$ cat config.mk
export PLATFORM = ihp-sg13g2
export DESIGN_NAME = task2a_fsm_flat
export DESIGN_NICKNAME = d
export VERILOG_FILES = /design/src/rtl/task2a_fsm_if.sv /design/src/rtl/task2a_fsm.sv /design/src/flat_wrapper.sv
export SDC_FILE = /design/constraint.sdc
export NUM_CORES = 1
export LEC_CHECK = 0
export ABC_AREA = 1
export BUFFER_PORTS_ARGS = -buffer_cell sg13g2_buf_2
export CORE_ASPECT_RATIO = 0.75
export CORE_MARGIN = 20
export CORE_UTILIZATION = 28
export DETAILED_ROUTE_END_ITERATION = 16
export MAX_ROUTING_LAYER = Metal4
export PLACE_DENSITY_LB_ADDON = 0.05
export SLEW_MARGIN = 20
export SYNTH_ARGS = -nofsm -noshare
export SYNTH_HDL_FRONTEND = slang
export SYNTH_SLANG_ARGS = --single-unit
$ cat constraint.sdc
create_clock -name clock -period 2.5 [get_ports clock]
set_input_delay 0.625 -clock clock [delete_from_list [all_inputs] [get_ports clock]]
set_output_delay 0.625 -clock clock [all_outputs]
set_load 0.005 [all_outputs]
$ cat src/rtl/task2a_fsm_if.sv
// S-memory bus plus start/finish handshake for the RC4 KSA swap controller.
// master is the controller side, slave is the memory/host side.
interface task2a_fsm_if;
   logic        start;
   logic [23:0] secret_key;
   logic        finish;
   logic        wren;
   logic [7:0]  address;
   logic [7:0]  data;
   logic [7:0]  q;

   modport master (
      input  start, secret_key, q,
      output finish, wren, address, data
   );

   modport slave (
      output start, secret_key, q,
      input  finish, wren, address, data
   );
endinterface

$ cat src/rtl/task2a_fsm.sv
// RC4 key-scheduling swap phase: for i=0..255, j+=s[i]+key[i%3], swap s[i]/s[j].
// Outputs are registered on entry to each state, so they hold for that whole state.
module task2a_fsm (
   input  logic         clock,
   input  logic         reset_n,
   task2a_fsm_if.master bus
);

   typedef enum logic [3:0] {
      StIdle, StRdI, StWtI, StLtI, StRdJ, StWtJ, StLtJ, StWrI, StWrJ, StNext, StDone
   } state_e;

   state_e      state_q;
   logic [7:0]  i_q, j_q, si_q, sj_q;
   logic [1:0]  kidx_q;
   logic [7:0]  addr_q, data_q;
   logic        wren_q, finish_q;
   logic [7:0]  key_byte;
   logic [7:0]  j_next;

   always_comb begin
      case (kidx_q)
         2'd0:    key_byte = bus.secret_key[23:16];
         2'd1:    key_byte = bus.secret_key[15:8];
         default: key_byte = bus.secret_key[7:0];
      endcase
   end

   assign j_next = j_q + bus.q + key_byte;

   always_ff @(posedge clock or negedge reset_n) begin
      if (!reset_n) begin
         state_q  <= StIdle;
         i_q      <= 8'd0;
         j_q      <= 8'd0;
         si_q     <= 8'd0;
         sj_q     <= 8'd0;
         kidx_q   <= 2'd0;
         addr_q   <= 8'd0;
         data_q   <= 8'd0;
         wren_q   <= 1'b0;
         finish_q <= 1'b0;
      end else begin
         unique case (state_q)
            StIdle: begin
               wren_q   <= 1'b0;
               finish_q <= 1'b0;
               if (bus.start) begin
                  i_q     <= 8'd0;
                  j_q     <= 8'd0;
                  kidx_q  <= 2'd0;
                  addr_q  <= 8'd0;
                  state_q <= StRdI;
               end
            end
            StRdI: state_q <= StWtI;
            StWtI: state_q <= StLtI;
            StLtI: begin
               si_q    <= bus.q;
               j_q     <= j_next;
               addr_q  <= j_next;
               state_q <= StRdJ;
            end
            StRdJ: state_q <= StWtJ;
            StWtJ: state_q <= StLtJ;
            StLtJ: begin
               sj_q    <= bus.q;
               addr_q  <= i_q;
               data_q  <= bus.q;
               wren_q  <= 1'b1;
               state_q <= StWrI;
            end
            StWrI: begin
               addr_q  <= j_q;
               data_q  <= si_q;
               wren_q  <= 1'b1;
               state_q <= StWrJ;
            end
            StWrJ: begin
               wren_q  <= 1'b0;
               state_q <= StNext;
            end
            StNext: begin
               // Stop after i=255 so the counter never wraps into a 257th pass.
               if (i_q == 8'd255) begin
                  finish_q <= 1'b1;
                  state_q  <= StDone;
               end else begin
                  i_q     <= i_q + 8'd1;
                  addr_q  <= i_q + 8'd1;
                  kidx_q  <= (kidx_q == 2'd2) ? 2'd0 : kidx_q + 2'd1;
                  state_q <= StRdI;
               end
            end
            StDone: begin
               finish_q <= 1'b0;
               state_q  <= StIdle;
            end
            default: state_q <= StIdle;
         endcase
      end
   end

   assign bus.address = addr_q;
   assign bus.data    = data_q;
   assign bus.wren    = wren_q;
   assign bus.finish  = finish_q;

endmodule

$ cat src/flat_wrapper.sv
// flat-port wrapper written by rule: the top's interface ports become plain ports
module task2a_fsm_flat 
  (clock, reset_n, bus_start, bus_secret_key, bus_q, bus_finish, bus_wren, bus_address, bus_data);
  task2a_fsm_if bus_i ();
  input  logic clock;
  input  logic reset_n;
  input wire logic [$bits(bus_i.start)-1:0] bus_start;
  input wire logic [$bits(bus_i.secret_key)-1:0] bus_secret_key;
  input wire logic [$bits(bus_i.q)-1:0] bus_q;
  output wire logic [$bits(bus_i.finish)-1:0] bus_finish;
  output wire logic [$bits(bus_i.wren)-1:0] bus_wren;
  output wire logic [$bits(bus_i.address)-1:0] bus_address;
  output wire logic [$bits(bus_i.data)-1:0] bus_data;
  assign bus_i.start = bus_start;
  assign bus_i.secret_key = bus_secret_key;
  assign bus_i.q = bus_q;
  assign bus_finish = bus_i.finish;
  assign bus_wren = bus_i.wren;
  assign bus_address = bus_i.address;
  assign bus_data = bus_i.data;
  task2a_fsm u_core (.clock(clock), .reset_n(reset_n), .bus(bus_i));
endmodule
==> results of run 1 <==
-- per-layer routing --
metal   part of all wire (%)  track usage [%]  vias up
Metal1                     -                -     1359
Metal2                    51            12.20     1120
Metal4                 0.079                0        0
Metal3                    49            9.307        4
Metal5                     0                -        -
-- synthesized netlist by cell type --
cell / count / share of area, %
nand4_1: 1 / 0.22
nand2b_1: 2 / 0.36
nand3b_1: 1 / 0.25
nand3_1: 31 / 5.6
nor2_2: 2 / 0.43
dfrbpq_1: 48 / 47
o21ai_1: 26 / 4.7
and2_1: 4 / 0.72
nand2_2: 15 / 3.2
nor2b_1: 3 / 0.54
inv_2: 4 / 0.58
nor3_1: 9 / 1.6
buf_8: 1 / 0.47
mux2_1: 2 / 0.72
nor3_2: 1 / 0.32
a21oi_2: 1 / 0.29
inv_1: 41 / 4.4
nand2_1: 88 / 13
a21o_1: 11 / 2.8
a221oi_1: 7 / 2.0
nor2_1: 23 / 3.3
xnor2_1: 6 / 1.7
buf_1: 4 / 0.58
xor2_1: 9 / 2.6
a21oi_1: 17 / 3.1
-- power by group through the flow --
| stage | Combinational (uW) | Clock, uW | Sequential [uW] |
|---|---|---|---|
| finish | 1300 | 467 | 1600 |
| global route | 1510 | 511 | 1630 |
| CTS | 1340 | 483 | 1610 |
| detailed placement | 1340 | 0 | 1620 |
| global placement | 1330 | 0 | 1620 |
| floorplan | 935 | 0 | 1580 |
-- worst paths after layout --
kind,to,slack (ns),cells after the start
setup / recovery,u_core.bus.address[7],0.55,20
setup reg to reg,u_core.bus.address[7],0.61,19
hold reg to reg,u_core.si_q[5],0.29,2
hold / removal,u_core.si_q[5],0.29,2
max in group asynchronous,u_core.bus.data[5],1.24,4
min in group asynchronous,u_core.i_q[1],0.66,1
-- per-stage QoR --
step	utilization [%]	hold WS [ns]
after CTS	33.06	0.2919
after detailed placement	31.85	0.2791
final	33.06	0.2860
after floorplan	-	0.2680
after global placement	31.85	0.2803
after global routing	33.06	0.2994
-- worst max-delay path, cell delays in order --
cell     delay (ns)
buf_2          0.06
nand2_1        0.03
inv_1          0.04
a21oi_2        0.08
nand2_2        0.08
nand2_2        0.04
nand2_1        0.05
nand2_1        0.05
nand3_1        0.16
o21ai_1        0.22
nand2_2        0.08
nand2_2        0.05
nand2_2        0.05
nand2_2        0.05
nand2_2        0.05
nand2_2        0.05
nand2_2        0.06
nand3_1        0.05
nand3_1        0.10
nand3_1        0.05
-- area by class of cell --
cell class | count | share of cell area, %
multi-input cells | 259 | 40.98
flip-flops and latches | 48 | 40.58
repair buffers | 70 | 10.43
inverters | 45 | 4.352
clock buffers | 9 | 3.663
-- state kept, by name (all words and copies together), names as in the netlist --
name and count:
u_core.j_q 8, u_core.state_q 4, u_core.bus.data 8, u_core.bus.finish 1
u_core.kidx_q 2, u_core.i_q 8, u_core.bus.address 8, u_core.si_q 8
u_core.bus.wren 1
-- cells by family after synthesis --
group / Yosys count / share of synthesized area [%]
AO/OA/AOI/OAI: 62 / 12.84
XOR/XNOR: 15 / 4.327
flip-flops: 48 / 46.74
AND/OR/NAND/NOR: 180 / 29.32
multiplexers: 2 / 0.7212
buffers and inverters: 50 / 6.058
==> impl_metrics.csv, run 1 <==
group,metric,value,unit
run_status,status,"finished, final reports clean",
layout,multiInputGateArea,0.002375,mm^2
clock_tree,numCtsBuffers,9,
layout,layoutNonFillerInstCount,431,
timing,setup_ws,0.5546,ns
clock_tree,insertion_delay,0.18,ns
detailed_routing,drc,0,
layout,fin_area,0.005795,mm^2
critical_path,critPathLaunchType,"input port",
critical_path,startpoint,"bus_secret_key[1]",
logic_synthesis,ys_ff_latch,48,
detailed_routing,post_drt_wl_per_cell,26.38,um
clock_tree,cts.reportedPaths.clkPinSlew,0.03,ns
layout,regArea,0.002351,mm^2
global_routing,grt_use_total,7.393,%
timing,skew,0.002601,ns
detailed_routing,dr_wl_metal3,5524,um
place,placed_cells,422,
hold_path,hp-class,"register to register",
hold_path,holdCritStartpoint,"u_core.si_q[5]",
timing,slew_headroom,78.24,%
critical_path,cp-end-kind,"register",
global_routing,first_global_vias,2709,
power_and_ir_drop,p_leak,0.7495,uW
power_and_ir_drop,worst_ir_drop_vdd,0.007103,V
layout,diodes,0,
place,dp_hpwl,9119,um
logic_synthesis,synth.distinct_cells,25,
detailed_routing,drt-total-wl,11370,um
power_and_ir_drop,p_int,2243,uW
layout,area_growth_syn_to_layout,15.18,%
power_and_ir_drop,p_seq_share,47.6,%
timing,final-hold-violation-count,0,
detailed_routing,drtIter0Drc,106,
logic_synthesis,syn_nets,392,
timing,setup_viol,0,
timing,layout_min_cycle_time,1.945,ns
floorplan,die-area,0.03040,mm^2
timing,setup_tns,0,ns
clock_tree,cts_setup_buffers,0,
critical_path,arrival,2.00,ns
place,place_ws,0.3626,ns
timing,fmax,0.5140,GHz
timing,post-route-period-util,77.82,%
clock_tree,cts_tree,"built",
place,routabilityCongestion,0.6313,
logic_synthesis,syn-instance-count,357,
layout,drive_above_1_share,19.72,%
detailed_routing,vias_per_cell,5.761,
floorplan,io_pins,53,
layout,layout_common_cells,"nand2_1 (88), buf_2 (53), dfrbpq_1 (48)",
layout,fin_nets,468,
critical_path,worstPathMaxFanout,4,
timing,tightest_slew,0.5455,ns
flow_run,max_cap_violations,0,
critical_path,worstPathRequired,2.56,ns
detailed_routing,ant_nets,0,
timing,finalMaxSlewViolations,0,
clock_tree,root_buffer,"buf_8",
layout,n_fill_cell,1209,
clock_tree,cts.sinks,48,
global_routing,grt_remaining_overflow,0,
layout,final_common_cell,"nand2_1",
clock_tree,cts_resized,0,
critical_path,r2r_start,"u_core.kidx_q[1]",
place,port_buffers,52,
floorplan,die_height,156.1,um
power_and_ir_drop,combPwrFrac,38.6,%
global_routing,antenna_found_initial,0,
place,dpl_cell_area,0.005583,mm^2
detailed_routing,route.vias.total,2483,
power_and_ir_drop,power.total,3372,uW
detailed_routing,drtPass1Iterations,4,
logic_synthesis,synth_area,0.005031,mm^2
power_and_ir_drop,p_sw_share,33.46,%
floorplan,rows,30,
floorplan,num_tap_cells,0,
logic_synthesis,syn_avg_cell_area,14.09,um^2
floorplan,die_x,194.8,um
detailed_routing,wl_metal2,5834,um
clock_tree,ctsLongestPathBuffers,2,
global_routing,grt_max_degree,9,
floorplan,initial_core_util,28.71,%
power_and_ir_drop,p_sw,1128,uW
logic_synthesis,ys_seq_area_share,46.74,%
timing,drv_fanout,0,
critical_path,critPathKind,"input port to register",
clock_tree,postCtsHoldBufs,0,
global_routing,grt_pass1_wl,17630,um
power_and_ir_drop,p_per_area,581.9,mW/mm^2
clock_tree,htreeDepth,3,
logic_synthesis,yosysWarnings,1,
timing,rsz0062_at_grt,"no",
power_and_ir_drop,p_clk_share,13.9,%
detailed_routing,wl_metal4,9,um
floorplan,core,0.01753,mm^2
Note: power is estimated with default switching activity, not from simulation.
==> inputs of run 2 (changes only) <==
Clock period 2.5 ns to 2 ns, I/O delays scaled along.
==> run 2 against run 1 <==
Final cell count grew 2.6%. Register-to-register slack lost 0.38 ns. Clock skew grew 0.0024 ns. Global-route usage up 0.11 points. Worst hold slack gained 0.0012 ns. Utilization increased by 0.58 points. Combinational power increased by 28%. Wire length rose by 2.0%. Clock power up 25%. Non-clock buffer count up 11. Critical path type unchanged. Critical endpoint is now u_core.bus.address[6]. Highest routed layer unchanged.
==> impl_metrics.csv, run 2 (synthesis results as in run 1) <==
group,metric,value,unit
critical_path,cp_top_family,"simple AND/OR/NAND/NOR gates",
place,placed_cells,431,
place,dp_hpwl,9367,um
detailed_routing,ant_nets,0,
power_and_ir_drop,worst_ir_drop_vdd,0.009612,V
global_routing,antenna_found_initial,0,
global_routing,grt_pass1_wl,17990,um
detailed_routing,wl_metal4,51,um
critical_path,r2r_start,"u_core.kidx_q[0]",
floorplan,core,0.01753,mm^2
power_and_ir_drop,p_leak,0.7473,uW
detailed_routing,wl_metal2,5955,um
critical_path,critPathKind,"input port to register",
timing,slew_headroom,83.87,%
layout,layoutNonFillerInstCount,442,
critical_path,r2r-end,"u_core.bus.address[6]",
detailed_routing,post_drt_wl_per_cell,26.24,um
critical_path,critPathLaunchType,"input port",
global_routing,first_global_vias,2713,
detailed_routing,dr_wl_metal3,5590,um
detailed_routing,drtIter0Drc,65,
clock_tree,cts.sinks,48,
critical_path,cp_num_buf_inv,2,
power_and_ir_drop,p_per_area,722.1,mW/mm^2
critical_path,arrival,1.81,ns
clock_tree,postCtsHoldBufs,0,
layout,final_common_cell,"nand2_1",
clock_tree,cts_resized,0,
timing,drv_fanout,0,
run_status,status,"finished, final reports clean",
clock_tree,root_buffer,"buf_8",
detailed_routing,drt-total-wl,11600,um
timing,final-hold-violation-count,0,
global_routing,grt_use_total,7.501,%
flow_run,max_cap_violations,0,
timing,fmax,0.5654,GHz
place,routabilityCongestion,0.6316,
critical_path,worstSetupPathDepth,19,
hold_path,hp-class,"register to register",
critical_path,worstPathMaxFanout,3,
detailed_routing,route.vias.total,2466,
floorplan,num_tap_cells,0,
critical_path,cp-endpoint,"u_core.bus.address[6]",
layout,area_growth_syn_to_layout,17.20,%
timing,finalMaxSlewViolations,0,
detailed_routing,drc,0,
timing,layout_min_cycle_time,1.769,ns
floorplan,rows,30,
floorplan,initial_core_util,28.71,%
timing,setup_tns,0,ns
layout,diodes,0,
clock_tree,cts_tree,"built",
critical_path,reg2reg_depth,16,
global_routing,grt_max_degree,9,
critical_path,cp-end-kind,"register",
critical_path,worstPathRequired,2.05,ns
layout,fin_nets,479,
global_routing,grt_remaining_overflow,0,
clock_tree,ctsLongestPathBuffers,2,
timing,post-route-period-util,88.44,%
critical_path,cpMostUsedCell,"nand2_2",
critical_path,slowest_stage,"o21ai_1",
critical_path,startpoint,"bus_secret_key[1]",
clock_tree,cts.reportedPaths.clkPinSlew,0.03,ns
detailed_routing,vias_per_cell,5.579,
critical_path,critPathMaxStageDelay,0.21,ns
critical_path,crit_chain,"buf_2 > nand2_1 > inv_1 > a21oi_2 > nand2_2 > nand2_2 > nand2_1 > nand2_1 > nand3_1 > o21ai_1 > nand2_2 > nand2_2 > nand2_2 > nand2_2 > nand2_2 > nand2_2 > a21oi_1 > o21ai_1 > nand3_1",
timing,tightest_slew,0.4045,ns
layout,drive_above_1_share,20.14,%
critical_path,r2r_slack,0.23,ns
floorplan,io_pins,53,
clock_tree,numCtsBuffers,9,
detailed_routing,drtPass1Iterations,4,
floorplan,die-area,0.03040,mm^2
floorplan,die_height,156.1,um
hold_path,holdPathStages,2,
power_and_ir_drop,power.total,4258,uW
place,port_buffers,52,
timing,setup_viol,0,
clock_tree,insertion_delay,0.18,ns
clock_tree,htreeDepth,3,
timing,hold_slack,0.2873,ns
timing,rsz0062_at_grt,"no",
timing,skew,0.004960,ns
floorplan,die_x,194.8,um
layout,layout_common_cells,"nand2_1 (88), buf_2 (56), dfrbpq_1 (48)",
-- run 2: cell types whose count changed in the layout (fill, tap and decap cells not counted) --
cell   delta
buf_1     +7
buf_2     +3
buf_8     +1
-- run 2: worst min path at each step --
stage	startpoint	endpoint
5_1_grt	u_core.si_q[1]	u_core.si_q[1]
6_report	u_core.si_q[4]	u_core.si_q[4]
3_5_place_dp	u_core.bus.finish	u_core.bus.finish
4_1_cts	u_core.si_q[4]	u_core.si_q[4]
3_3_place_gp	u_core.si_q[4]	u_core.si_q[4]
2_1_floorplan	u_core.si_q[1]	u_core.si_q[1]
-- run 2: worst register-to-register path: stages (launching register included) --
cell      delay, ns
dfrbpq_1       0.20
nor2_2         0.22
a21oi_1        0.14
nand2_1        0.07
nand2_1        0.07
nand2_1        0.05
nand2_2        0.06
a21oi_1        0.10
o21ai_1        0.14
nand2_2        0.05
nand2_2        0.06
nand2_2        0.04
nand2_2        0.07
nand2_2        0.04
nand2_2        0.06
o21ai_1        0.16
nand3_1        0.10
-- run 2: layout make-up --
type	count	area, um^2
inverter	45	252.2
clock buffer	9	212.3
timing repair buffer	81	705.8
fill	1193	11630
sequential	48	2351
multi-input combinational	259	2375
-- run 2: per-layer routing --
metal   part of all wire, %  global-route usage [%]
Metal3                   48                   9.263
Metal5                    0                       -
Metal2                   51                   12.62
Metal4                 0.44                       0
-- run 2: through the flow --
| stage | util [%] | setup WS [ns] | instance area, um^2 |
|---|---|---|---|
| 5_1_grt | 33.64 | 0.005802 | 5897 |
| 3_5_place_dp | 32.26 | 0.04244 | 5654 |
| 3_3_place_gp | 32.26 | 0.08389 | 5654 |
| 4_1_cts | 33.47 | 0.1923 | 5866 |
| 6_report | 33.64 | 0.2313 | 5897 |
| 2_1_floorplan | - | 0.2308 | 5031 |
-- run 2: timing repair --
item	CTS	global route
setup buffers	0	2
endpoints found under the setup margin	0	2
hold endpoints to repair	0	0
-- run 2: power breakdown --
part,internal [uW],total [uW],switching [uW]
clock network,331,586,255
registers,1840,2000,158
logic,661,1670,1010
total,2840,4260,1420
==> inputs of run 3 (changes only) <==
Clock period 2 ns to 1.45 ns, I/O delays scaled along.
==> run 3 against run 2 <==
The run now ends with negative setup slack unresolved. Non-clock buffer count rose by 75. Clock skew barely moved. Utilization rose by 4.1 points. First-iteration DRC count rose by 22%. Combinational power rose by 72%. Final cell count rose by 17%. Total power rose by 51%. Global-route usage rose by 0.27 points. Final area rose by 12%. Die area did not move. Flip-flop and latch count did not move. Critical path depth fell by 1. Highest routed layer unchanged.
==> impl_metrics.csv, run 3 (synthesis results as in run 1) <==
group,metric,value,unit
run_status,status,"complete, but fails checks",
run_status,violations,"negative setup slack",
power_and_ir_drop,combPwrFrac,44.5,%
global_routing,grt_max_degree,9,
place,dp_hpwl,9736,um
layout,layout_common_cells,"buf_1 (94), nand2_1 (84), buf_2 (56)",
layout,fin_nets,554,
clock_tree,insertion_delay,0.18,ns
layout,drive_above_1_share,22.82,%
hold_path,hp-class,"register to register",
place,place_ws,-0.2980,ns
layout,area_growth_syn_to_layout,31.34,%
critical_path,slowest_stage,"dfrbpq_2",
timing,layout_min_cycle_time,1.652,ns
timing,skew,0.005127,ns
floorplan,core,0.01753,mm^2
layout,n_fill_cell,1200,
detailed_routing,ant_nets,0,
power_and_ir_drop,p_seq_share,43.0,%
power_and_ir_drop,p_sw,2159,uW
critical_path,critPathLaunchType,"register",
timing,drv_fanout,0,
power_and_ir_drop,p_leak,0.7039,uW
critical_path,arrival,1.70,ns
layout,final_core_util,37.70,%
floorplan,die-area,0.03040,mm^2
timing,rsz0062_at_grt,"yes",
timing,slew_headroom,89.37,%
critical_path,critPathMaxStageDelay,0.23,ns
timing,post-route-period-util,113.9,%
global_routing,grt_pass1_wl,18760,um
power_and_ir_drop,worst_ir_drop_vdd,0.007654,V
place,port_buffers,52,
timing,hold_slack,0.2838,ns
floorplan,die_x,194.8,um
floorplan,num_tap_cells,0,
layout,layoutNonFillerInstCount,517,
timing,final-hold-violation-count,0,
critical_path,crit_chain,"nor2_2 > buf_8 > a21oi_2 > nand2_2 > nand2_2 > nand2_2 > nand2_1 > nand3_1 > o21ai_1 > nand2_2 > nand2_2 > nand2_2 > nand2_2 > nand2_2 > nand2_2 > a21oi_2 > o21ai_1 > nand3_1",
detailed_routing,vias_per_cell,5.298,
detailed_routing,drtPass1Iterations,4,
clock_tree,postCtsHoldBufs,0,
critical_path,worstPathRequired,1.49,ns
critical_path,cp-end-kind,"register",
detailed_routing,post_drt_wl_per_cell,23.46,um
floorplan,rows,30,
detailed_routing,route.vias.total,2739,
clock_tree,htreeDepth,3,
clock_tree,cts.reportedPaths.clkPinSlew,0.03,ns
timing,finalMaxSlewViolations,0,
clock_tree,cts_tree,"built",
critical_path,cp_top_family,"simple AND/OR/NAND/NOR gates",
global_routing,grt_remaining_overflow,0,
clock_tree,cts.sinks,48,
clock_tree,root_buffer,"buf_8",
global_routing,grt_use_total,7.767,%
global_routing,first_global_vias,2941,
critical_path,worstPathMaxFanout,8,
place,routabilityCongestion,0.6170,
power_and_ir_drop,p_int,4287,uW
place,placed_cells,489,
power_and_ir_drop,p_per_area,975.6,mW/mm^2
floorplan,initial_core_util,28.71,%
floorplan,io_pins,53,
layout,regArea,0.002359,mm^2
global_routing,antenna_found_initial,0,
layout,diodes,0,
timing,setup_ws,-0.2016,ns
layout,multiInputGateArea,0.002444,mm^2
layout,final_common_cell,"buf_1",
critical_path,cpMostUsedCell,"nand2_2",
timing,tightest_slew,0.2666,ns
power_and_ir_drop,power.total,6447,uW
detailed_routing,drc,0,
clock_tree,ctsLongestPathBuffers,2,
timing,fmax,0.6055,GHz
critical_path,critPathKind,"register to register",
flow_run,max_cap_violations,0,
detailed_routing,drtIter0Drc,79,
clock_tree,numCtsBuffers,9,
timing,setup_viol,8,
floorplan,die_height,156.1,um
critical_path,cp_num_buf_inv,1,
power_and_ir_drop,p_sw_share,33.48,%
detailed_routing,drt-total-wl,12130,um
power_and_ir_drop,p_clk_share,12.6,%
==> run 3: cell types whose count changed in the layout (fill, tap and decap cells not counted), sizes merged <==
| cell | before | now |
|---|---|---|
| buf | 90 | 165 |
==> run 3: layout make-up <==
| class | count | area share [%] |
|---|---|---|
| Sequential cell | 48 | 35.69 |
| Clock buffer | 9 | 3.213 |
| Timing Repair Buffer | 156 | 20.02 |
| Inverter | 45 | 4.091 |
| Multi-Input combinational cell | 259 | 36.99 |
==> run 3: tightest hold or removal path, cell delays in order (launching register included) <==
cell      delay [ns]
dfrbpq_1        0.17
a21oi_1         0.04
a21oi_1         0.03
==> run 3: timing repair <==
item | in CTS | in global routing
endpoints found under the setup margin | 22 | 28
setup buffers | 19 | 5
gates resized for setup | 12 | 16
pin swaps | 23 | 20
==> run 3: path summary, 6_finish.rpt <==
check	start	endpoint	slack [ns]	depth (start not counted)
worst max register to register	u_core.kidx_q[1]	u_core.bus.address[6]	-0.20	18
max in group asynchronous	reset_n	u_core.bus.address[6]	0.63	3
min in group asynchronous	reset_n	u_core.bus.finish	0.45	1
worst max-delay path	u_core.kidx_q[1]	u_core.bus.address[6]	-0.20	18
worst min register to register	u_core.bus.finish	u_core.bus.finish	0.28	2
worst min-delay path	u_core.bus.finish	u_core.bus.finish	0.28	2
==> run 3: per-stage QoR <==
stage / cell area [um^2] / TNS, ns
finish: 6608 / -1.173
global route: 6608 / -3.007
CTS: 6496 / -1.505
detailed placement: 6120 / -3.260
global placement: 6120 / -2.707
floorplan: 5037 / -0.6335
==> run 3: routing by layer <==
metal   vias to the layer above  GRT usage [%]  wire length [um]
Metal2                     1199          13.21              6338
Metal5                        -              -                 0
Metal4                        0              0               114
Metal1                     1524              -                 -
Metal3                       16          9.486              5679
==> run 3: power groups by stage <==
stage / sequential (uW) / clock, uW / combinational, uW
after floorplan: 2730 / 0 / 1610
after global placement: 2770 / 0 / 2670
after detailed placement: 2780 / 0 / 2680
after CTS: 2770 / 835 / 2860
after global routing: 2810 / 895 / 3260
final: 2770 / 811 / 2870
